==> config.mk <==
export PLATFORM = ihp-sg13g2
export DESIGN_NAME = bundle_prefetch_queue
export DESIGN_NICKNAME = d
export VERILOG_FILES = /design/src/rtl/vliw_pkg.sv /design/src/rtl/sync_fifo.sv /design/src/rtl/bundle_prefetch_queue.sv
export SDC_FILE = /design/constraint.sdc
export NUM_CORES = 1
export LEC_CHECK = 0
export BUFFER_PORTS_ARGS = -buffer_cell sg13g2_buf_2
export CAP_MARGIN = 5
export CORE_UTILIZATION = 53
export CTS_CLUSTER_DIAMETER = 120
export DETAILED_ROUTE_END_ITERATION = 6
export PLACE_DENSITY = 0.79
export SLEW_MARGIN = 20
export SYNTH_ARGS = -nofsm -noshare
export SYNTH_HDL_FRONTEND = slang
export SYNTH_SLANG_ARGS = --single-unit
==> constraint.sdc <==
create_clock -name clk -period 1.6 [get_ports clk]
set_input_delay 0.16 -clock clk [delete_from_list [all_inputs] [get_ports clk]]
set_output_delay 0.16 -clock clk [all_outputs]
set_load 0.01 [all_outputs]
==> src/rtl/vliw_pkg.sv <==
// Shared widths and the queue entry layout for the instruction-side blocks.
package vliw_pkg;
  localparam int BUNDLE_W = 128;
  localparam int ADDR_W   = 32;
  localparam logic [BUNDLE_W-1:0] NOP_BUNDLE = '0;

  typedef struct packed {
    logic [BUNDLE_W-1:0] bundle;
    logic [ADDR_W-1:0]   pc;
  } bundle_entry_t;
endpackage

==> src/rtl/sync_fifo.sv <==
// Power-of-two circular FIFO with flush; a push into a full FIFO is taken only when a pop frees a slot.
module sync_fifo #(
  parameter  int WIDTH = 8,
  parameter  int DEPTH = 4,
  localparam int AW    = $clog2(DEPTH),
  localparam int CW    = $clog2(DEPTH + 1)
) (
  input  logic             clk,
  input  logic             rst,
  input  logic             flush,
  input  logic             push,
  input  logic             pop,
  input  logic [WIDTH-1:0] din,
  output logic [WIDTH-1:0] dout,
  output logic [CW-1:0]    count
);
  logic [DEPTH-1:0][WIDTH-1:0] mem;
  logic [AW-1:0]               wr_ptr, rd_ptr;
  logic                        do_push, do_pop;

  assign do_pop  = pop && (count != '0);
  assign do_push = push && ((count != CW'(DEPTH)) || do_pop);
  assign dout    = mem[rd_ptr];

  always_ff @(posedge clk or negedge rst) begin
    if (!rst) begin
      wr_ptr <= '0;
      rd_ptr <= '0;
      count  <= '0;
    end else if (flush) begin
      wr_ptr <= '0;
      rd_ptr <= '0;
      count  <= '0;
    end else begin
      if (do_push) wr_ptr <= wr_ptr + AW'(1);
      if (do_pop)  rd_ptr <= rd_ptr + AW'(1);
      count <= count + CW'(do_push) - CW'(do_pop);
    end
  end

  // Storage needs no reset; only the pointers define validity.
  always_ff @(posedge clk) begin
    if (do_push && !flush) mem[wr_ptr] <= din;
  end
endmodule

==> src/rtl/bundle_prefetch_queue.sv <==
// Sequential bundle prefetcher: credit-limited request issue, in-order response capture,
// redirect flush with stale-response dropping.
module bundle_prefetch_queue
  import vliw_pkg::*;
#(
  parameter  int                DEPTH        = 4,
  parameter  logic [ADDR_W-1:0] RESET_PC     = 32'h0000_0000,
  parameter  int                BUNDLE_BYTES = 16,
  localparam int                CW           = $clog2(DEPTH + 1)
) (
  input  logic                clk,
  input  logic                rst,
  output logic                mem_req_valid,
  input  logic                mem_req_ready,
  output logic [ADDR_W-1:0]   mem_req_addr,
  input  logic                mem_rsp_valid,
  input  logic [BUNDLE_W-1:0] mem_rsp_bundle,
  input  logic                redirect,
  input  logic [ADDR_W-1:0]   redirect_pc,
  input  logic                deq_ready,
  output logic                bundle_valid,
  output logic [BUNDLE_W-1:0] bundle_out,
  output logic [ADDR_W-1:0]   bundle_pc,
  output logic [CW-1:0]       occupancy
);
  localparam logic [ADDR_W-1:0] PC_INC = ADDR_W'(BUNDLE_BYTES);

  logic              active;
  logic [ADDR_W-1:0] fetch_pc, rsp_pc;
  logic [CW-1:0]     inflight, drop_cnt;
  logic [CW:0]       pending;
  logic              req_fire, rsp_ok, rsp_keep, pop;
  bundle_entry_t     head, entry_in;

  // Entries already held plus responses still expected to land in the queue.
  assign pending       = {1'b0, occupancy} + {1'b0, inflight} - {1'b0, drop_cnt};
  assign mem_req_valid = active && !redirect && (pending < (CW+1)'(DEPTH))
                         && (inflight < CW'(DEPTH));
  assign mem_req_addr  = fetch_pc;
  assign req_fire      = mem_req_valid && mem_req_ready;
  assign rsp_ok        = mem_rsp_valid && (inflight != '0);
  assign rsp_keep      = rsp_ok && !redirect && (drop_cnt == '0);
  assign pop           = bundle_valid && deq_ready && !redirect;
  assign entry_in      = '{bundle: mem_rsp_bundle, pc: rsp_pc};

  sync_fifo #(.WIDTH($bits(bundle_entry_t)), .DEPTH(DEPTH)) u_fifo (
    .clk   (clk),
    .rst   (rst),
    .flush (redirect),
    .push  (rsp_keep),
    .pop   (pop),
    .din   (entry_in),
    .dout  (head),
    .count (occupancy)
  );

  assign bundle_valid = (occupancy != '0);
  assign bundle_out   = bundle_valid ? head.bundle : NOP_BUNDLE;
  assign bundle_pc    = bundle_valid ? head.pc : '0;

  always_ff @(posedge clk or negedge rst) begin
    if (!rst) begin
      active   <= 1'b0;
      fetch_pc <= RESET_PC;
      rsp_pc   <= RESET_PC;
      inflight <= '0;
      drop_cnt <= '0;
    end else begin
      active <= 1'b1;
      if (redirect) begin
        // Every outstanding request not answered this cycle returns stale.
        fetch_pc <= redirect_pc;
        rsp_pc   <= redirect_pc;
        inflight <= inflight - CW'(rsp_ok);
        drop_cnt <= inflight - CW'(rsp_ok);
      end else begin
        if (req_fire) fetch_pc <= fetch_pc + PC_INC;
        if (rsp_keep) rsp_pc   <= rsp_pc + PC_INC;
        if (rsp_ok && (drop_cnt != '0)) drop_cnt <= drop_cnt - CW'(1);
        inflight <= inflight + CW'(req_fire) - CW'(rsp_ok);
      end
    end
  end

  a_rsp_without_req: assert property (@(posedge clk) disable iff (!rst)
    !(mem_rsp_valid && (inflight == '0)));
endmodule

==> out/metrics.cfg, run 1 <==
[outcome]
status = complete, but fails checks
violations = fanout limit, setup timing

[synthesis]
synthDistinctLibCells = 39
synth_warnings = 1
synth.largest_area_cell = dfrbpq_1
synth_common_cells = 714 x dfrbpq_1, 644 x mux2_1, 169 x nor2b_1, 160 x mux4_1, 95 x buf_1
synth_area_leaders = dfrbpq_1 57%, mux2_1 19%, mux4_1 10%, nor2b_1 2.5%, buf_4 1.2%
synth.area.mux_share_pct = 29.20
synth_comb_area_leader = multiplexers
syn_inst = 2353
seq_area_frac_synth_pct = 57.18
yosys.area.top_type_share_pct = 57.18
ys_ff_latch = 714
synth.most_common_cell = dfrbpq_1
syn_area_mm2 = 0.06117
dominantRegCellSynth = dfrbpq_1
synth_compound_area_share_pct = 2.108
avgSynthCellArea_um2 = 26.00
synthXorXnorAreaFrac_pct = 0.9254
synthSimpleGateAreaFrac_pct = 5.968

[timing]
slew_headroom_pct = 88.29
min_period_ns = 1.919
setup_viol = 125
max_freq_ghz = 0.5210
drv_fanout = 1
period_share_pct = 120.0
rsz0062_at_grt = true
slew_violations = 0
worst_slew_pin_slew_ns = 0.2937
setup_ws_ns = -0.3192
hold_viol = 0
worst_clock_skew_ns = 0.009651

[floorplanning]
core_mm2 = 0.1142
die_y_um = 374.7
well_tap_count = 0
die_area_mm2 = 0.1404
start_util_pct = 53.58
rows = 89
ios = 363
dieWidth_um = 374.7

[global_route]
grt.total_usage_pct = 11.21
grt_pass1_wl_um = 187800
gr-total-overflow = 0
grt_antenna_before_repair = 0
grt_pass1_vias = 24603
grt_max_degree = 17

[placed_design]
io_buffers = 362
place.gp.congestion = 0.5631
dp_hpwl_um = 90470
placed_area_mm2 = 0.07065
placed_cells = 3499

[route]
dr_wl_metal4_um = 3182
viasPerCell = 5.991
wl_metal2_um = 71420
drt-pass1-iter-count = 4
num_vias = 22933
drc = 0
drt_first_iter_violations = 1154
wl_metal3_um = 52220
routedWlPerCell_um = 33.13
ant_nets = 0
wirelength_um = 126800

[power_and_ir_drop]
leakage_nw = 2829
seqPwrFrac_pct = 54.3
switching_share_pct = 18.30
comb_power_share_pct = 18.6
clkPwrFrac_pct = 27.1
p_int_mw = 47.11
ir_drop_v = 0.01923
power.switching_mw = 10.55
power_density_mw_per_mm2 = 705.1

[cells_and_area]
drive_above_1_share_pct = 21.37
antenna_cells = 0
fin_area_mm2 = 0.08179
layout.cells.non_filler = 3828
area_growth_pct = 33.71
nets = 3989
nFillCells = 4265

[setup_path]
path_cells = xnor2_1 > xnor2_1 > a221oi_1 > a221oi_1 > buf_1 > nand3_1 > nor2b_1 > or2_1 > buf_2
r2r_end = mem_req_addr[16]
rr_worst_depth = 10
crit_path_top_delay_cell = a221oi_1
worstSetupEndpointType = primary output
crit_start = u_fifo.count[1]
cp.required_ns = 1.44
worst-path-max-fanout = 3
slowest_delay_ns = 0.24
rrSetupSlack_ns = -0.28
crit_end = mem_req_valid
r2r_start = u_fifo.count[1]
crit_type = reg -> out
cp-start-kind = flop
crit_arrival_ns = 1.76

[worst_hold_path]
hold_path.class = in -> reg

[flow_run]
cap_violations = 0

[clocking]
cts_tree = done
clockBufferDepth = 3
clock_latency_ns = 0.35
cts_buffers = 107
clkSinkCount = 714
ctsHtreeMaxLevel = 4
root_buffer = buf_16
clk_pin_slew_worst_paths_ns = 0.02

sequential cells by signal, indices dropped and copies added (netlist names):
name,cells
mem_req_addr,31
inflight,3
rsp_pc,29
u_fifo.count,3
u_fifo.wr_ptr,2
u_fifo.rd_ptr,2
u_fifo.mem,640
drop_cnt,3
active,1
worst max-delay path: cells and delay by family (launching register included):
family	cells	cell delay [ns]
AOI/OAI and AO/OA	2	0.38
xor gates and xnor gates	2	0.37
and+or+nand+nor	3	0.26
buffers and inverters	2	0.21
DFF	1	0.19
power by group through the flow:
stage | Combinational [mW] | Clock (mW) | Sequential [mW]
CTS | 9.96 | 15.7 | 31.2
global placement | 9.00 | 0 | 31.2
finish | 10.7 | 15.6 | 31.3
floorplan | 7.03 | 0 | 30.7
detailed placement | 9.21 | 0 | 31.4
global route | 11.4 | 16.3 | 31.6
placed cells by master (no fill, tap or decap), types with 12 or more instances in the layout:
| cell | Yosys | final |
|---|---|---|
| mux2_1 | 644 | 644 |
| nand3_1 | 19 | 19 |
| xnor2_1 | 27 | 27 |
| and2_1 | 26 | 26 |
| buf_8 | 26 | 92 |
| buf_4 | 49 | 31 |
| nor2b_2 | 0 | 28 |
| tiehi | 1 | 641 |
| a22oi_1 | 19 | 19 |
| inv_1 | 37 | 37 |
| buf_16 | 3 | 175 |
| nand4_1 | 17 | 17 |
| a21oi_1 | 29 | 21 |
| nor2_1 | 31 | 26 |
| or2_1 | 14 | 14 |
| xor2_1 | 12 | 12 |
| nor2b_1 | 169 | 141 |
| buf_2 | 50 | 435 |
| nand2_1 | 56 | 50 |
| dlygate4sd3_1 | 0 | 157 |
| mux4_1 | 160 | 160 |
| buf_1 | 95 | 169 |
| o21ai_1 | 72 | 72 |
| dfrbpq_1 | 714 | 706 |
stage by stage:
stage                     TNS [ns]  hold WS, ns  worst slack, ns  utilization [%]  power, mW
after CTS                   -10.42    0.0004152          -0.3075            70.04      56.86
after global routing        -61.18     -0.01207          -0.4636            71.64      59.28
final                       -7.065      0.05876          -0.3192            71.64      57.67
after floorplan           -0.04744       0.2570         -0.01731                -      37.78
after detailed placement    -21.58       0.2788          -0.2822            61.88      40.62
after global placement     -0.8596       0.2713         -0.06791            61.88      40.17
routing by layer:
metal | vias up | share of wire, % | GRT usage, %
Metal3 | 498 | 41 | 17.06
Metal4 | 4 | 2.5 | 0.2350
Metal2 | 10877 | 56 | 28.66
Metal5 | - | 0.0071 | 0
Metal1 | 11554 | - | -
logic make-up (layout without fill, tap and decap cells):
family                 Yosys count  in the layout
AND/OR/NAND/NOR                398            398
buffers and inverters          261           1096
flip-flops                     714            714
AO/OA/AOI/OAI                  132            132
XOR/XNOR                        39             39
multiplexers                   808            808
other                            1            641
final cells by class:
cell class                 instances  area, um^2  area share (%)
inverter                          37       201.4          0.2462
timing repair buffer             945       13120           16.05
clock buffer                     114        5171           6.322
multi-input combinational       1377       23650           28.92
sequential                       714       34990           42.78
tie                              641        4652           5.688
worst min path at each step:
stage / cells past startpoint / slack [ns] / start / end
finish: 2 / 0.06 / mem_rsp_bundle[19] / u_fifo.mem[371]
global route: 2 / -0.01 / mem_rsp_bundle[19] / u_fifo.mem[211]
CTS: 2 / 0.0004 / mem_rsp_bundle[91] / u_fifo.mem[283]
detailed placement: 2 / 0.28 / u_fifo.mem[167] / u_fifo.mem[167]
global placement: 2 / 0.27 / u_fifo.mem[173] / u_fifo.mem[173]
floorplan: 0 / 0.26 / rst / active
what timing repair did:
| action | in CTS | in global routing |
|---|---|---|
| resized for setup | 187 | 149 |
| setup buffers | 32 | 35 |
| endpoints found under the setup margin | 605 | 809 |
| hold buffers | 157 | 0 |
| pin swaps | 30 | 26 |
| endpoints found under the hold margin | 515 | 0 |
No activity file was read; power rests on OpenSTA's default activity.
==> inputs of run 2 (changes only) <==
--- a/config.mk
+++ b/config.mk
@@ -11,6 +11,7 @@
 export CTS_CLUSTER_DIAMETER = 120
 export DETAILED_ROUTE_END_ITERATION = 6
 export PLACE_DENSITY = 0.79
+export SETUP_SLACK_MARGIN = 0.05
 export SLEW_MARGIN = 20
 export SYNTH_ARGS = -nofsm -noshare
 export SYNTH_HDL_FRONTEND = slang
==> run 2 against run 1 <==
  * The run still ends with fanout limit, setup timing unresolved
  * Combinational power hardly changed
  * Global-route usage shrank 0.12 points
  * Largest cell class unchanged
  * Setup slack gained 0.018 ns
  * Core utilization fell by 0.58 points
  * Sequential share of layout area increased by 0.35 points
  * Sequential power hardly changed
  * Flip-flop and latch count did not move
  * Maximum frequency increased by 0.95%
==> out/metrics.cfg, run 2 (synthesis gave the netlist of run 1 again) <==
[outcome]
status = complete, but fails checks  ; unchanged
violations = fanout limit, setup timing  ; unchanged

[global_route]
gr-total-overflow = 0  ; unchanged
grt_antenna_before_repair = 0  ; unchanged
grtUsagemetal3_pct = 17.51  ; was 17.06%
grt.total_usage_pct = 11.09  ; was 11.21%
grtUsagemetal2_pct = 27.67  ; was 28.66%
grt_util_metal4_pct = 0.1428  ; was 0.2350%
grt_pass1_wl_um = 185600  ; was 187,800 um
grt_pass1_vias = 24650  ; was 24.60k
grt_max_degree = 17  ; unchanged
top_usage_layer = Metal2  ; unchanged

[timing]
slew_headroom_pct = 88.03  ; was 88.29%
drv_fanout = 1  ; unchanged
slew_violations = 0  ; unchanged
period_share_pct = 118.8  ; was 120.0%
finalSetupTns_ns = -24.65  ; was -7.065 ns
hold_viol = 0  ; unchanged
worst_slew_pin_slew_ns = 0.3001  ; was 0.2937 ns
setup_ws_ns = -0.3013  ; was -0.3192 ns
rsz0062_at_grt = true  ; unchanged
setup_viol = 518  ; was 125
min_period_ns = 1.901  ; was 1.919 ns
max_freq_ghz = 0.5260  ; was 0.5210 GHz
worst_clock_skew_ns = 0.01045  ; was 0.009651 ns

[placed_design]
dp_hpwl_um = 90780  ; was 90,470 um
pre_cts_ws_ns = -0.3585  ; was -0.2822 ns
place.gp.congestion = 0.5680  ; was 0.5631
placed_cells = 3479  ; was 3,499
io_buffers = 362  ; unchanged

[floorplanning]
rows = 89  ; unchanged
core_mm2 = 0.1142  ; unchanged
die_area_mm2 = 0.1404  ; unchanged
start_util_pct = 53.58  ; unchanged
ios = 363  ; unchanged
well_tap_count = 0  ; unchanged
dieWidth_um = 374.7  ; unchanged
die_y_um = 374.7  ; unchanged

[route]
ant_nets = 0  ; unchanged
num_vias = 22601  ; was 22.93k
drc = 0  ; unchanged
wirelength_um = 124100  ; was 126,800 um
viasPerCell = 5.935  ; was 5.991
wl_metal3_um = 53260  ; was 52,220 um
drt_first_iter_violations = 1198  ; was 1,154
wl_metal2_um = 68090  ; was 71,420 um
dr_wl_metal4_um = 2682  ; was 3182 um
drt-pass1-iter-count = 4  ; unchanged
routedWlPerCell_um = 32.58  ; was 33.13 um

[power_and_ir_drop]
leakage_nw = 2847  ; was 2829 nW
power_density_mw_per_mm2 = 707.7  ; was 705.1 mW/mm^2
ir_drop_v = 0.008768  ; was 0.01923 V

[clocking]
clock_latency_ns = 0.35  ; about the same
clockBufferDepth = 3  ; unchanged
clkSinkCount = 714  ; unchanged
cts_tree = done  ; unchanged
cts_buffers = 107  ; unchanged
root_buffer = buf_16  ; unchanged
ctsHtreeMaxLevel = 4  ; unchanged
clk_pin_slew_worst_paths_ns = 0.03  ; was 0.02 ns

[setup_path]
worstSetupEndpointType = flop  ; was primary output
critPathTopFamily = buffers and inverters  ; was compound AO/OA/AOI/OAI gates
slowest_delay_ns = 0.20  ; was 0.24 ns
path_cells = xnor2_1 > buf_1 > xnor2_1 > buf_2 > buf_1 > nor4_1 > a221oi_1 > buf_1 > a21oi_2 > or3_1 > buf_8 > buf_16 > buf_16 > mux2_1 > o21ai_1  ; was xnor2_1 > xnor2_1 > a221oi_1 > a221oi_1 > buf_1 > nand3_1 > nor2b_1 > or2_1 > buf_2
crit_arrival_ns = 2.11  ; was 1.76 ns
crit_type = reg -> reg  ; was reg -> out
crit_top_cell = buf_1
r2r_start = inflight[1]  ; was u_fifo.count[1]
cp-start-kind = flop  ; unchanged
cp.required_ns = 1.81  ; was 1.44 ns
crit_path_top_delay_cell = dfrbpq_2  ; was a221oi_1
worst-path-max-fanout = 8  ; was 3
rr_worst_depth = 15  ; was 10
critical_path_depth = 15  ; was 9
crit_start = inflight[1]  ; was u_fifo.count[1]
worstPathBufferInverterCount = 7  ; was 2

[cells_and_area]
antenna_cells = 0  ; unchanged
mostFrequentLayoutCells = 707 x dfrbpq_1, 644 x mux2_1, 641 x tiehi  ; was 706 x dfrbpq_1, 644 x mux2_1, 641 x tiehi
largest_reg_flops = 640  ; unchanged
area_growth_pct = 32.61  ; was 33.71%
layout.cells.non_filler = 3808  ; was 3,828
drive_above_1_share_pct = 20.43  ; was 21.37%
layout.cells.most_common = dfrbpq_1  ; unchanged
nets = 3969  ; was 3,989
largest_register = u_fifo.mem  ; unchanged

[worst_hold_path]
hold_path.class = in -> async  ; was in -> reg

[flow_run]
cap_violations = 0  ; unchanged

==> run 2: cell types whose count changed in the layout (fill, tap and decap cells not counted), sizes merged <==
cell	previous run	this run
dlygate4sd3	157	159
buf	902	880
==> run 2: stage by stage <==
| stage | utilization (%) | power (mW) | hold WS, ns | cell area [um^2] |
|---|---|---|---|---|
| final | 71.06 | 57.41 | 0.06238 | 81120 |
| after global routing | 71.06 | 59.03 | 0.0009366 | 81120 |
| after CTS | 69.53 | 56.97 | 0.0004883 | 79380 |
| after detailed placement | 62.02 | 40.77 | 0.2792 | 70810 |
| after global placement | 62.01 | 40.34 | 0.2702 | 70800 |
| after floorplan | - | 37.80 | 0.2570 | 65950 |
==> run 2: power breakdown <==
part,switching (mW),internal [mW]
Combinational,3.57,6.85
Sequential,1.60,29.7
Clock,5.33,10.3
==> run 2: repair_timing <==
item                       4_1_cts  5_1_grt
setup buffers                   17       44
resized for setup              114      152
setup endpoints to repair      676      834
hold endpoints to repair       491        6
gates cloned                     0        0
hold buffers                   157        2
pin swaps                       18       32
==> run 2: layer usage <==
layer   up-vias  part of all wire (%)
Metal5        -                 0.011
Metal4        6                   2.2
Metal3      468                    43
Metal2    10641                    55
Metal1    11486                     -
==> run 2: final timing paths <==
path | endpoint | slack (ns)
worst max register to register | mem_req_addr[12] | -0.30
min in group clk | u_fifo.mem[571] | 0.08
worst max-delay path | mem_req_addr[12] | -0.30
max in group asynchronous | u_fifo.wr_ptr[0] | 1.05
worst min register to register | u_fifo.mem[327] | 0.28
worst min-delay path | mem_req_addr[23] | 0.06
==> run 2: cell type report <==
| type | instances | area, um^2 |
|---|---|---|
| Multi-Input combinational cell | 1377 | 23530 |
| Fill cell | 4332 | 33040 |
| Clock buffer | 114 | 5171 |
| Sequential cell | 714 | 34990 |
| Tie cell | 641 | 4652 |
| Inverter | 37 | 201.4 |
| Timing Repair Buffer | 925 | 12580 |
==> inputs of run 3 (changes only) <==
--- a/config.mk
+++ b/config.mk
@@ -10,7 +10,7 @@
 export CORE_UTILIZATION = 53
 export CTS_CLUSTER_DIAMETER = 120
 export DETAILED_ROUTE_END_ITERATION = 6
-export PLACE_DENSITY = 0.79
+export PLACE_DENSITY = 0.86
 export SETUP_SLACK_MARGIN = 0.05
 export SLEW_MARGIN = 20
 export SYNTH_ARGS = -nofsm -noshare
==> run 3 against run 2 <==
  * Largest power group unchanged
  * Hold slack better by 0.20 ns
  * Critical endpoint is now mem_req_addr[7]
  * Clock power hardly changed
  * Cell count is 0.76% higher
  * The flow still finishes with violations (fanout limit, setup timing)
==> out/metrics.cfg, run 3 (synthesis gave the netlist of run 1 again) <==
[outcome]
violations = fanout limit, setup timing  ; unchanged
status = complete, but fails checks  ; unchanged

[placed_design]
place.gp.congestion = 0.5489  ; was 0.5680
dp_hpwl_um = 86890  ; was 90,780 um
io_buffers = 362  ; unchanged
placed_cells = 3468  ; was 3,479

[cells_and_area]
layout.cells.most_common = dfrbpq_1  ; unchanged
utilization_pct = 71.34  ; was 71.06%
largest_reg_flops = 640  ; unchanged
antenna_cells = 0  ; unchanged
mostFrequentLayoutCells = 707 x dfrbpq_1, 644 x mux2_1, 641 x tiehi  ; unchanged
nets = 3997  ; was 3,969
area_growth_pct = 33.14  ; was 32.61%
largest_register = u_fifo.mem  ; unchanged
layout.cells.non_filler = 3837  ; was 3,808
drive_above_1_share_pct = 20.98  ; was 20.43%

[timing]
finalSetupTns_ns = -41.04  ; was -24.65 ns
max_freq_ghz = 0.4774  ; was 0.5260 GHz
setup_ws_ns = -0.4946  ; was -0.3013 ns
slew_headroom_pct = 88.76  ; was 88.03%
drv_fanout = 1  ; unchanged
hold_viol = 0  ; unchanged
worst_hold_slack_ns = 0.2657  ; was 0.06238 ns
setup_viol = 544  ; was 518
rsz0062_at_grt = true  ; unchanged
slew_violations = 0  ; unchanged
worst_clock_skew_ns = 0.1204  ; was 0.01045 ns
period_share_pct = 130.9  ; was 118.8%
worst_slew_pin_slew_ns = 0.2819  ; was 0.3001 ns
min_period_ns = 2.095  ; was 1.901 ns

[global_route]
gr-total-overflow = 0  ; unchanged
grt_antenna_before_repair = 0  ; unchanged
grt_pass1_vias = 24207  ; was 24.65k
grt.total_usage_pct = 11.56  ; was 11.09%
grt_max_degree = 17  ; unchanged
grt_pass1_wl_um = 190600  ; was 185,600 um

[power_and_ir_drop]
ir_drop_v = 0.02189  ; was 0.008768 V
leakage_nw = 2882  ; was 2847 nW
power_density_mw_per_mm2 = 712.5  ; was 707.7 mW/mm^2

[route]
drc = 0  ; unchanged
drt_first_iter_violations = 1587  ; was 1,198
viasPerCell = 6.187  ; was 5.935
routedWlPerCell_um = 35.81  ; was 32.58 um
num_vias = 23739  ; was 22.60k
ant_nets = 0  ; unchanged
drt-pass1-iter-count = 5  ; was 4
wirelength_um = 137400  ; was 124,100 um

[floorplanning]
die_area_mm2 = 0.1404  ; unchanged
die_y_um = 374.7  ; unchanged
well_tap_count = 0  ; unchanged
ios = 363  ; unchanged
rows = 89  ; unchanged
start_util_pct = 53.58  ; unchanged
core_mm2 = 0.1142  ; unchanged
dieWidth_um = 374.7  ; unchanged

[setup_path]
cp.required_ns = 1.78  ; was 1.81 ns
crit_type = reg -> reg  ; unchanged
worst-path-max-fanout = 8  ; unchanged
crit_arrival_ns = 2.28  ; was 2.11 ns
worstSetupEndpointType = flop  ; unchanged
cp-start-kind = flop  ; unchanged

[clocking]
clockBufferDepth = 3  ; unchanged
clock_latency_ns = 0.42  ; was 0.35 ns
ctsHtreeMaxLevel = 4  ; unchanged
cts_tree = done  ; unchanged
root_buffer = buf_16  ; unchanged
cts_buffers = 107  ; unchanged
clk_pin_slew_worst_paths_ns = 0.03  ; about the same
clkSinkCount = 714  ; unchanged

[flow_run]
cap_violations = 0  ; unchanged

[worst_hold_path]
hold_path.class = in -> reg  ; was in -> async

-- run 3: layout make-up --
cell class | count | area (um^2)
Clock buffer | 113 | 5126
Inverter | 37 | 208.7
Fill cell | 4073 | 32720
Sequential cell | 714 | 34990
Multi-Input combinational cell | 1377 | 23630
Clock inverter | 2 | 18.14
Timing Repair Buffer | 953 | 12820
Tie cell | 641 | 4652
-- run 3: critical path, cell delays in order (launching register included) --
cell and delay, ns:
dfrbpq_2 0.19, xnor2_1 0.16, xnor2_1 0.20, o21ai_1 0.23, buf_1 0.12, nand4_1 0.16, buf_1 0.12, a21oi_2 0.08
or3_1 0.16, buf_1 0.09, buf_2 0.08, buf_8 0.09, mux2_1 0.19, o21ai_1 0.10
-- run 3: per-layer routing --
| metal | up-vias | global-route usage (%) | wire length, um |
|---|---|---|---|
| Metal1 | 11554 | - | - |
| Metal2 | 11267 | 29.62 | 75130 |
| Metal3 | 900 | 17.37 | 55080 |
| Metal4 | 18 | 0.4432 | 7132 |
| Metal5 | - | 0 | 76 |
-- run 3: final timing paths --
path,start,endpoint,slack [ns],depth (start not counted)
max,inflight[1],mem_req_addr[7],-0.49,13
max in group asynchronous,rst,rsp_pc[15],0.59,4
min,redirect,mem_req_addr[0],0.27,3
min in group asynchronous,rst,mem_req_addr[24],0.44,2
max reg2reg,inflight[1],mem_req_addr[7],-0.49,13
min reg2reg,u_fifo.mem[168],u_fifo.mem[168],0.28,2
-- run 3: metrics by stage --
step           total power, mW  instance area [um^2]  setup WS (ns)
2_1_floorplan            37.80                 65950       -0.01677
3_3_place_gp             40.24                 70530        -0.1039
3_5_place_dp             40.54                 70550        -0.1344
4_1_cts                  57.04                 79700        -0.2139
5_1_grt                  59.69                 81440        -0.6475
6_report                 58.03                 81440        -0.4946
-- run 3: power breakdown --
part	switching [mW]	internal (mW)	total [mW]
clock	5.40	10.3	15.7
sequential	1.67	29.7	31.4
combinational	3.87	7.09	11.0
total	10.9	47.1	58.0
-- run 3: timing repair --
| item | CTS | global route |
|---|---|---|
| hold endpoints to repair | 513 | 127 |
| pin swaps | 21 | 19 |
| setup endpoints to repair | 748 | 653 |
| gates resized for setup | 178 | 100 |
| setup buffers | 34 | 35 |
| hold buffers | 149 | 49 |
